## config.mk

```make
export PLATFORM = ihp-sg13g2
export DESIGN_NAME = ih_weight_fetcher
export DESIGN_NICKNAME = d
export VERILOG_FILES = /design/src/rtl/ih_weight_fetcher.sv
export SDC_FILE = /design/constraint.sdc
export NUM_CORES = 1
export LEC_CHECK = 0
export ABC_CLOCK_PERIOD_IN_PS = 1300
export BUFFER_PORTS_ARGS = -buffer_cell sg13g2_buf_2
export CAP_MARGIN = 20
export CORE_UTILIZATION = 57
export CTS_CLUSTER_DIAMETER = 200
export DETAILED_ROUTE_END_ITERATION = 8
export GPL_TIMING_DRIVEN = 0
export PLACE_DENSITY_LB_ADDON = 0.25
export SLEW_MARGIN = 30
export SYNTH_ARGS = -nofsm -noshare
export SYNTH_HDL_FRONTEND = slang
export SYNTH_SLANG_ARGS = --single-unit
```

## constraint.sdc

```tcl
create_clock -name clk -period 1.3 [get_ports clk]
set_input_delay 0.325 -clock clk [delete_from_list [all_inputs] [get_ports clk]]
set_output_delay 0.325 -clock clk [all_outputs]
set_load 0.01 [all_outputs]
```

## src/rtl/ih_weight_fetcher.sv

```systemverilog
// ih_weight_fetcher: streams a row-major weight matrix from a 1-cycle-latency memory through a 2-entry FIFO
module ih_weight_fetcher #(
    parameter int DATA_WIDTH = 16,
    parameter int ADDR_WIDTH = 10,
    parameter int READ_BURST = 1,
    parameter int NUM_ROWS   = 100,
    parameter int ROW_LEN    = 6,
    parameter int BASE_ADDR  = 0,
    localparam int BW = DATA_WIDTH * READ_BURST,
    localparam int RW = NUM_ROWS > 1 ? $clog2(NUM_ROWS) : 1,
    localparam int CW = ROW_LEN > 1 ? $clog2(ROW_LEN) : 1
) (
    input  logic                  clk,
    input  logic                  rst_n,
    input  logic                  start,
    input  logic                  abort,
    output logic                  busy,
    output logic                  done,
    output logic                  mem_read_enable,
    output logic [ADDR_WIDTH-1:0] mem_input_Pointer,
    input  logic [BW-1:0]         mem_input_element,
    output logic [BW-1:0]         out_data,
    output logic                  out_valid,
    input  logic                  out_ready,
    output logic [RW-1:0]         out_row,
    output logic [CW-1:0]         out_col,
    output logic                  out_last_col,
    output logic                  out_last
);
    typedef enum logic [1:0] {IDLE, FETCH, DRAIN} state_t;
    state_t          state;
    logic [RW-1:0]   rd_row, inf_row;
    logic [CW-1:0]   rd_col, inf_col;
    logic            inf, inf_lc, inf_l;
    logic [BW-1:0]   f_data [2];
    logic [RW-1:0]   f_row [2];
    logic [CW-1:0]   f_col [2];
    logic            f_lc [2], f_l [2];
    logic            wp, rp;
    logic [1:0]      cnt;
    logic            pop, push, issue_lc, issue_l;
    assign pop = out_valid & out_ready;
    assign push = inf;
    assign issue_lc = rd_col == CW'(ROW_LEN - READ_BURST);
    assign issue_l = issue_lc && rd_row == RW'(NUM_ROWS - 1);
    assign busy = state != IDLE;
    // Reads in flight plus buffered beats never exceed the FIFO depth, so no beat can be dropped.
    assign mem_read_enable = state == FETCH && !abort && ({1'b0, cnt} + {2'b0, inf} - {2'b0, pop}) < 3'd2;
    assign out_valid = cnt != 2'd0;
    assign out_data = f_data[rp];
    assign out_row = f_row[rp];
    assign out_col = f_col[rp];
    assign out_last_col = f_lc[rp];
    assign out_last = f_l[rp];
    always_ff @(posedge clk or negedge rst_n) begin
        if (!rst_n) begin
            state <= IDLE;
            done <= 1'b0;
            mem_input_Pointer <= ADDR_WIDTH'(BASE_ADDR);
            rd_row <= '0;
            rd_col <= '0;
            inf <= 1'b0;
            inf_row <= '0;
            inf_col <= '0;
            inf_lc <= 1'b0;
            inf_l <= 1'b0;
            wp <= 1'b0;
            rp <= 1'b0;
            cnt <= 2'd0;
            for (int i = 0; i < 2; i++) begin
                f_data[i] <= '0;
                f_row[i] <= '0;
                f_col[i] <= '0;
                f_lc[i] <= 1'b0;
                f_l[i] <= 1'b0;
            end
        end else begin
            done <= 1'b0;
            if (abort) begin
                state <= IDLE;
                inf <= 1'b0;
                wp <= 1'b0;
                rp <= 1'b0;
                cnt <= 2'd0;
            end else begin
                inf <= mem_read_enable;
                if (mem_read_enable) begin
                    inf_row <= rd_row;
                    inf_col <= rd_col;
                    inf_lc <= issue_lc;
                    inf_l <= issue_l;
                    mem_input_Pointer <= mem_input_Pointer + ADDR_WIDTH'(READ_BURST);
                    rd_col <= issue_lc ? '0 : rd_col + CW'(READ_BURST);
                    rd_row <= issue_lc ? rd_row + RW'(1) : rd_row;
                end
                if (push) begin
                    f_data[wp] <= mem_input_element;
                    f_row[wp] <= inf_row;
                    f_col[wp] <= inf_col;
                    f_lc[wp] <= inf_lc;
                    f_l[wp] <= inf_l;
                    wp <= ~wp;
                end
                if (pop)
                    rp <= ~rp;
                cnt <= cnt + 2'(push) - 2'(pop);
                if (state == IDLE && start) begin
                    state <= FETCH;
                    mem_input_Pointer <= ADDR_WIDTH'(BASE_ADDR);
                    rd_row <= '0;
                    rd_col <= '0;
                end else if (state == FETCH && mem_read_enable && issue_l) begin
                    state <= DRAIN;
                end else if (state == DRAIN && !inf && cnt == 2'(pop)) begin
                    state <= IDLE;
                    done <= 1'b1;
                end
            end
        end
    end
endmodule

```

### Word level (Yosys, flattened, before mapping)

Index checks and enable logic that the tools add are counted.
W data, S select, Z words.

| word-level totals | value |
|---|---|
| bits in registers | 96 |
| bits of input ports | 21 |
| output and inout bits | 42 |
| word-level logic and storage cells | 118 |

| cells by class | value |
|---|---|
| $add $sub $neg | 7 |
| order comparisons | 4 |
| eq/ne operators | 5 |
| muxes and demuxes | 50 |
| bitwise logic cells | 6 |
| reductions and logical operators | 23 |

Operators with widths:

| kind | number |
|---|---|
| $mux W16 | 4 |
| $mux W7 | 7 |
| $bwmux W32 | 1 |
| $mux W3 | 7 |
| $mux W10 | 2 |
| $demux W16 S1 | 1 |
| $mux W1 | 16 |
| $bwmux W14 | 1 |
| $reduce_bool A2 Y1 | 6 |
| $add A10 B1 Y10 const B | 1 |
| $mux W2 | 5 |
| $logic_and A1 B1 Y1 | 9 |
| $add A7 B1 Y7 const B | 1 |
| $demux W7 S1 | 1 |
| $eq A7 B7 Y1 const B | 1 |
| $bwmux W6 | 1 |
| $reduce_and A2 Y1 | 3 |
| $bwmux W2 | 2 |
| $ge A2 B2 Y1 const B | 2 |
| $not A1 Y2 | 2 |
| $reduce_bool A4 Y1 | 1 |
| $add A2 B1 Y3 | 1 |
| $add A3 B1 Y3 const B | 1 |
| $demux W3 S1 | 1 |
| other kinds (15) | 18 |

### Depth between registers and ports, before layout

Gate-level depths: netlist (run 1).

| depth | value |
|---|---|
| depth in word-level cells | 10 |
| depth in mapped cells | 8 |
| mapped depth without buffers | 6 |

### Least setup slack after synthesis (run 1)

No wires, ideal clock.

| timing | value |
|---|---|
| path kind | input to register |
| start point | in abort |
| end point | reg f_row[10] (netlist name) |
| library setup time | 0.122 ns |
| arrival time | 1.127 ns |
| data required time | 1.178 ns |
| setup slack | 0.051 ns |
| stages on the path | 5 |
| cells stage by stage | buf_1 > nor3_1 > buf_1 > buf_2 > mux2_1 |

| between the ends | value |
|---|---|
| cells in the longest elaborated chain, start to end | 2 |

Ends and longest elaborated chain:

| element | RTL line | text |
|---|---|---|
| start, declared | 16 | `input logic abort,` |
| $not A1 Y1 (no source line) | n/a |  |
| $reduce_and A2 Y1 (no source line) | n/a |  |
| end signal, assigned by index | 98 | `f_row[wp] <= inf_row;` |
| end, declared | 36 | `logic [RW-1:0] f_row [2];` |

Every way passes these cells.
A chain may end at the register's enable or synchronous reset.

### Final worst setup path (run 1)

| timing | value |
|---|---|
| start point | reg rp |
| end point | out out_row[5] |

| between the ends | value |
|---|---|
| cells in the longest elaborated chain, start to end | 4 |

Ends and longest elaborated chain:

| element | RTL line | text |
|---|---|---|
| start, declared | 39 | `logic wp, rp;` |
| start signal, assigned | 105 | `rp <= ~rp;` |
| $not A1 Y2 (implied by the code) | 51 | `assign out_row = f_row[rp];` |
| $mux W7 (implied by the code) (3 in series) | 51 |  |
| end, declared | 25 | `output logic [RW-1:0] out_row,` |

Every way passes these cells. The select of a mux whose other input is x is not followed.

==> summary.md, run 1 <==
The I/O pin count is 63. The final critical path takes up 106% of the cycle. The tools report the worst hold endpoint as f_data[0]$_DFFE_PN0P_. The number of inserted filler cells in the final layout came out at 559.

The count of buffers from port buffering was 62; the remaining global-route overflow was 0. Wires add up to 14100 µm. For the initial cell density of the core, the log shows 59.3%. The tools report the post-layout worst setup margin as -0.0801 ns. The sum of negative setup slack is -1.04 ns, and the highest clock rate is 725 MHz. The core region is 13300 µm². The synthesized design contains 96 register bits. After Yosys synthesis, and, or, nand and nor cells account for 10.1% of the synthesized area. By area, the combinational part of the netlist is dominated by multiplexers. The tree is rooted in a buf_4. The endpoint identified for the worst register-to-register timing path is f_data[30]$_DFFE_PN0P_. The startpoint identified for the worst hold timing path is mem_input_element[0]. The tools report the type of origin of the critical path as a flip-flop.

Final critical delay including setup and external delays: 1.38 ns. The tools report the maximum root-to-sink buffer count as 2. The worst setup path is of the reg -> out kind. TritonCTS built the clock tree. For the die area, the log shows 23300 µm². A synthesized cell averages 22.4 µm². Setup repair after global routing could not meet its margin everywhere. Max-cap violations in this run came to 0. Top fanout value on the critical path: 8. After synthesis, flip-flops and latches occupy 59.8% of the total area.

The number of antenna diodes came out at 0. Summed over all cells, the static leakage comes to 306 nW. The number of cells on the worst reg-to-reg path is 7. From synthesis to final layout, the design area changed by 21.5%.

Die extent in y: 153 µm. The worst hold path was traced through 2 stages. The finished cells cover 9560 µm².

The overall via count from detail_route is 3071. After the first detailed-routing iteration, the DRC count stood at 222. The final-layout worst hold slack is 0.191 ns.

VDD sags by at most 0.00919 V. Routability-driven placement finished with a final weighted congestion of 0.499. The flop-to-flop setup slack came out at -0.02 ns. Data arrives at the worst endpoint at 1.06 ns. Of the post-synthesis cell area, the part taken by muxes is 21.4%. The run finished, with violations left. At the pin with the least slew margin, the transition time is 0.255 ns. After clock tree synthesis, the clock-pin slew on the worst setup and hold paths is 0.03 ns. The tools report the minimum setup slack after placement as -0.638 ns. The launch point of the worst reg-to-reg path is inf$_DFF_PN0_. The share of final-layout standard cells stronger than drive strength 1 was 25.1%.

The final number of setup-violating endpoints came out at 43. After legalization and detailed placement, the total HPWL measured 10100 µm. Power per cell area: 742 nW/µm². Tap insertion was completed with 0 tapcells. Class of the worst hold path: in -> reg. Normalized max-slew margin: 89.8%. Dividing the detail-routed wire length by the instance count gives 29.1 µm. Entering global routing, the biggest net connects 17 pins.

The first TritonRoute pass finished after 4 iterations. The cell count after synthesis came out at 351. The net count reported at finish came out at 506. The logs give 7870 µm² for the area of the mapped netlist and 0 for the max-slew violation count. At the worst endpoint, the required time is 0.98 ns. Clock latency on the worst-skew pair, taken at its later pin, is 0.34 ns. The setup clock skew after layout is 0.0105 ns, and the post-place instance area is 8670 µm².

The number of antenna violations at the first check in global routing was 0. Overall power consumption after layout is estimated at 0.00709 W. The logs give 1 for the count of yosys warnings during synthesis and 17 for the number of buffers added by the clock tree synthesis step. Of the total synthesized cell area, the portion taken by XOR and XNOR cells is 0.922%.

The run gives 372 as the net count of the mapped netlist. The floorplan step set the die width to 153 µm. The deepest level of the CTS H-tree was 4. Clock tree synthesis found a total of 96 sinks. After detailed routing, the number of remaining DRC violations is 0. In the routed layout, each cell is associated on average with a via count of 6.36. The logs give 1 for the number of max-fanout violations in the final report and 3273 for the via count of the first global-routing pass. The cell row count is 30, and the fraction of the mapped netlist area in compound gates is 4.66%. The final reports fail on max-fanout violations, negative setup slack. Tracing the worst setup path back leads to its startpoint at rp$_DFFE_PN0P_. The run gives 22300 µm as the global-route wire length before repair.

For the global-route usage over all layers, the log shows 8.48%. The distinct cell type count of the synthesized netlist was 30; the count of nets left with antenna violations after detail routing was 0. Total count of hold-check failures in the final report: 0. The worst setup path is captured at an output port.
[report_power, final]
group	internal, W	total, W	switching [W]
Clock	0.000928	0.00163	0.000704
Combinational	0.000478	0.000810	0.000332
Sequential	0.00450	0.00465	0.000150
[critical path, stage by stage, from the launching register on]
cell and delay [ns]:
dfrbpq_2 0.19, buf_8 0.08, buf_16 0.07, buf_16 0.07, buf_16 0.07, mux2_1 0.16
buf_2 0.09
[stage by stage]
stage | util, % | instances
5_1_grt | 72.0 | 483
3_3_place_gp | 63.5 | 413
4_1_cts | 71.7 | 480
2_1_floorplan | - | 351
3_5_place_dp | 65.2 | 445
6_report | 72.0 | 483
[sequential cells by signal, summed over array words and instances (netlist names)]
| signal | count |
|---|---|
| cnt | 2 |
| done | 1 |
| inf_lc | 1 |
| f_row | 14 |
| rd_row | 7 |
| inf_l | 1 |
| f_l | 2 |
| inf | 1 |
| inf_col | 3 |
| rd_col | 3 |
| f_data | 32 |
| f_lc | 2 |
| rp | 1 |
| wp | 1 |
| mem_input_Pointer | 10 |
| state | 2 |
| f_col | 6 |
| inf_row | 7 |
[cells in the mapped netlist]
master | instances | area [µm²]
a21o_1 | 3 | 38.1
a21oi_1 | 11 | 99.8
a22oi_1 | 1 | 10.8
and2_1 | 5 | 45.4
and3_1 | 1 | 12.7
and4_1 | 2 | 29.0
buf_1 | 11 | 79.8
buf_2 | 5 | 45.4
buf_8 | 1 | 23.6
dfrbpq_1 | 96 | 4700
inv_1 | 15 | 81.6
inv_2 | 2 | 14.5
mux2_1 | 93 | 1690
nand2_1 | 13 | 94.3
nand2b_1 | 3 | 27.2
nand3_1 | 11 | 99.8
nand3b_1 | 4 | 50.8
nand4_1 | 8 | 87.1
nor2_1 | 16 | 116
nor2_2 | 1 | 10.9
nor2b_1 | 3 | 27.2
nor3_1 | 6 | 54.4
nor3_2 | 1 | 16.3
nor4_1 | 1 | 10.9
o21ai_1 | 24 | 218
or2_1 | 1 | 9.07
or3_1 | 6 | 76.2
or4_1 | 2 | 29.0
xnor2_1 | 3 | 43.5
xor2_1 | 2 | 29.0
[placed cells by master (no fill, tap or decap), types with 3 or more instances in the layout]
cell type	netlist	routed
inv_1	15	15
buf_1	11	39
dfrbpq_1	96	92
a21o_1	3	3
nand4_1	8	8
a21oi_1	11	11
buf_4	0	9
buf_16	0	5
nor2_2	1	3
mux2_1	93	93
buf_2	5	75
nand3_1	11	11
nand2_1	13	13
buf_8	1	21
nand2b_1	3	3
nor3_1	6	6
o21ai_1	24	24
dfrbpq_2	0	4
or3_1	6	6
nor2_1	16	14
nand3b_1	4	4
and2_1	5	5
xnor2_1	3	3
[layout make-up]
cell class / instances / area, µm² / share of cell area (%)
Multi-Input combinational cell: 221 / 2930 / 30.7
Timing Repair Buffer: 118 / 1260 / 13.1
Clock buffer: 17 / 392 / 4.10
Buffer: 14 / 169 / 1.77
Inverter: 17 / 99.8 / 1.04
Sequential cell: 96 / 4710 / 49.3
[kinds of logic after synthesis]
group                     after synthesis
buffers and inverters                  34
xor gates and xnor gates                5
muxes                                  93
AOI/OAI and AO/OA                      39
and+or+nand+nor                        84
DFF                                    96
[routing by layer]
layer	share of wire [%]	wire length, µm	vias to the layer above	global-route usage, %
Metal5	0	0	-	0
Metal4	1.8	257	0	0.0196
Metal3	42	5910	47	12.6
Metal2	56	7880	1438	22.5
Metal1	-	-	1586	-
[worst max-delay path by stage]
| stage | to | slack [ns] |
|---|---|---|
| final | out_row[5] | -0.08 |
| after global placement | f_data[20]$_DFFE_PN0P_ | -0.44 |
| after floorplan | f_row[10]$_DFFE_PN0P_ | 0.05 |
| after detailed placement | f_data[16]$_DFFE_PN0P_ | -0.64 |
| after CTS | mem_read_enable | -0.13 |
| after global routing | mem_read_enable | -0.18 |
[repair_timing]
item,CTS,global route
setup endpoints to repair,77,79
pin swaps,7,5
setup buffers,29,11
hold buffers,0,0
resized for setup,50,12
No activity file was read; power rests on OpenSTA's default activity.
==> inputs of run 2 (changes only) <==
Settings changed: ABC_CLOCK_PERIOD_IN_PS 1300 to 1400.
Clock period 1.3 ns to 1.4 ns, I/O delays scaled along.
==> run 2 against run 1 <==
Compared with the run above:
- the run ends with max-fanout violations unresolved
- sequential share of layout area grew 1.1 points
- die area is the same
- combinational power fell by 10%
- critical path type unchanged
- global-route usage is 0.17 points lower
- cell count fell by 1.9%
- largest power group unchanged
- non-clock buffer count shrank 9
- register-to-register slack improved by 0.09 ns
- sequential cell count unchanged
- via count fell by 1.0%
- first-iteration DRC count decreased by 5.9%
==> summary.md, run 2 (synthesis gave the netlist of run 1 again) <==
The flow ran to the end, but the final reports show violations. The checks that failed: max-fanout violations. The class of the worst hold path was in -> reg. The slew at the pin closest to its max-slew limit works out to 0.271 ns. The endpoint of the worst register-to-register path was f_data[30]$_DFFE_PN0P_.

TritonCTS built the clock tree. Global routing used 12.5% of the available Metal3 tracks. The share of the core filled with cells is 70.3%. The library cell used most frequently in the layout, excluding fill and tap cells, is mux2_1. Placer congestion estimate: 0.499.

The flow inserted 0 tap cells. Global routing consumed, over all layers together, 8.30% of the routing resources. The global routing Metal2 resource utilization came out at 21.9%. The detail-routed via count per cell came out at 6.41. The quantity of hold-fixing buffers added after cts was 0. For the minimum setup slack after placement, the log shows -0.563 ns. The first-pass iteration count of the detailed router came out at 4. For the worst setup path, the data arrival time is 1.03 ns. The die covers 23300 µm².

After global routing, the most crowded layer is Metal2. The logs give 63 for the I/O pin count and 0 for the max-slew violation count. The largest registers in the layout are f_data: 32 flops, f_row: 14 flops, mem_input_Pointer: 10 flops. The number of flip-flops in the largest register was 32. The Metal4 capacity usage during global routing is 0%, and the detailed-route wire length per cell is 29.0 µm. The fraction of the cycle the final worst path needs works out to 98.9%. The worst setup path is launched from a flip-flop.

Summed over all cells, the static leakage comes to 312 nW. Number of antenna diodes: 0. The run gives 0.00656 W as the total design power.

The number of cells on the worst reg-to-reg path works out to 7. The flop-to-flop setup slack is 0.07 ns, and the setup clock skew after layout is 0.00340 ns. For the total count of hold-check failures in the final report, the log shows 0. The count of buffers added on input and output ports is 62. The final critical delay including setup and external delays came out at 1.38 ns.

The floorplan step set the die width to 153 µm. Setup repair after global routing could not meet its margin everywhere. The highest clock rate came out at 722 MHz. The largest net degree at the start of global routing came out at 17. Once the floorplan was initialized, standard cells occupied 59.3% of the core. The tools report the worst hold endpoint as f_data[0]$_DFFE_PN0P_. The hold-critical path depth is 2.

Global routing finished with a remaining overflow of 0. The clock-pin slew on the worst setup and hold paths came out at 0.04 ns. Clock latency on the worst-skew pair, taken at its later pin, is 0.33 ns.

At the end of the flow, the number of nets in the layout was 497. The logs give 3040 for the overall via count from detail_route and 2 for the maximum root-to-sink buffer count. The post-layout instance count excluding filler cells is 474, and the top fanout value on the critical path is 3.

By startpoint and endpoint, the worst setup path is classified as reg -> out. Sum of negative setup slack: 0 ns. CTS built an H-tree with a depth of 4. The register name with the most flops is f_data. The logs give 0 for the number of antenna violations at the first check in global routing and 17 for the number of buffers added by the clock tree synthesis step. The startpoint identified for the worst hold timing path is mem_input_element[0]. The power per cell area is 702 nW/µm², and the required time reported for the critical path endpoint is 1.05 ns. The first global-routing pass estimated 21800 µm of wire. The tools report the number of instances in the placed design as 445.

Across the VDD grid, the largest voltage drop is 0.00851 V. In this run the tightest slew margin relative to its limit is 89.2%. Number of maximum-capacitance violations: 0.

Measured along the y axis, the die boundary spans 153 µm. The clock sink total was 96; the count of nets left with antenna violations after detail routing was 0. Leaving out fill and tap cells, the most frequent cells in the layout are mux2_1, dfrbpq_1, buf_2.

In this run the clock root is driven by a buf_4. Growth of design area from synthesis to finish: 18.7%. The post-layout worst setup margin is 0.0156 ns.

The launch point of the worst reg-to-reg path is inf$_DFF_PN0_. The final number of setup-violating endpoints is 0, and the detailed placer's ending HPWL is 10100 µm. The cell row count is 30.

The final layout contains routed wiring with a total length of 13700 µm. The via count of the first global-routing pass was 3225; the number of DRC markers after the initial detailed-route iteration was 209. The worst setup path is captured at an output port. The remaining routing DRC violations was 0. The core footprint was 13300 µm². The number of max-fanout violations in the final report is 1, and the share of final-layout standard cells stronger than drive strength 1 is 23.4%.
==> run 2: cell count changes in the layout (fill, tap and decap cells not counted) <==
cell / before / now
buf_8: 21 / 20
buf_16: 5 / 2
buf_1: 39 / 40
buf_2: 75 / 71
buf_4: 9 / 7
==> run 2: worst max path at each step <==
stage                        endpoint  slack [ns]        startpoint  cells past startpoint
2_1_floorplan   f_row[10]$_DFFE_PN0P_        0.13             abort                      5
3_3_place_gp   f_data[20]$_DFFE_PN0P_       -0.37             rst_n                      1
3_5_place_dp   f_data[16]$_DFFE_PN0P_       -0.56             abort                      9
4_1_cts               mem_read_enable       -0.05  cnt[0]$_DFF_PN0_                      7
5_1_grt               mem_read_enable       -0.10  cnt[0]$_DFF_PN0_                      6
6_report              mem_read_enable        0.02  cnt[0]$_DFF_PN0_                      6
==> run 2: timing repair <==
action | in CTS | in global routing
setup buffers | 19 | 2
gates resized for setup | 35 | 12
pin swaps | 5 | 4
setup endpoints to repair | 53 | 63
hold endpoints to repair | 0 | 0
==> run 2: metrics by stage <==
stage | cell area, µm² | hold slack (ns)
2_1_floorplan | 7870 | 0.263
3_3_place_gp | 8430 | 0.271
3_5_place_dp | 8670 | 0.285
4_1_cts | 9420 | 0.202
5_1_grt | 9340 | 0.183
6_report | 9340 | 0.216
==> run 2: final cells by class <==
cell class                      instances  area (µm²)
Buffer                                 16         189
Clock buffer                           17         392
Fill cell                             579        3940
Inverter                               17        99.8
Multi-Input combinational cell        221        2930
Sequential cell                        96        4710
Timing Repair Buffer                  107        1020
==> run 2: worst max-delay path, cell delays in order, from the launching register on <==
cell and delay [ns]:
dfrbpq_2 0.19, nor2b_2 0.08, o21ai_1 0.12, nand3_1 0.10, buf_2 0.10, inv_4 0.04, buf_8 0.07
==> run 2: layer usage <==
layer / vias to the layer above / routed length (µm)
Metal5: - / 0
Metal4: 0 / 331
Metal3: 50 / 5870
Metal2: 1423 / 7520
Metal1: 1567 / -
==> run 2: where the power goes <==
part | internal (W) | switching, W | total (W)
clock | 0.000861 | 0.000654 | 0.00152
sequential | 0.00418 | 0.000140 | 0.00432
combinational | 0.000425 | 0.000302 | 0.000727
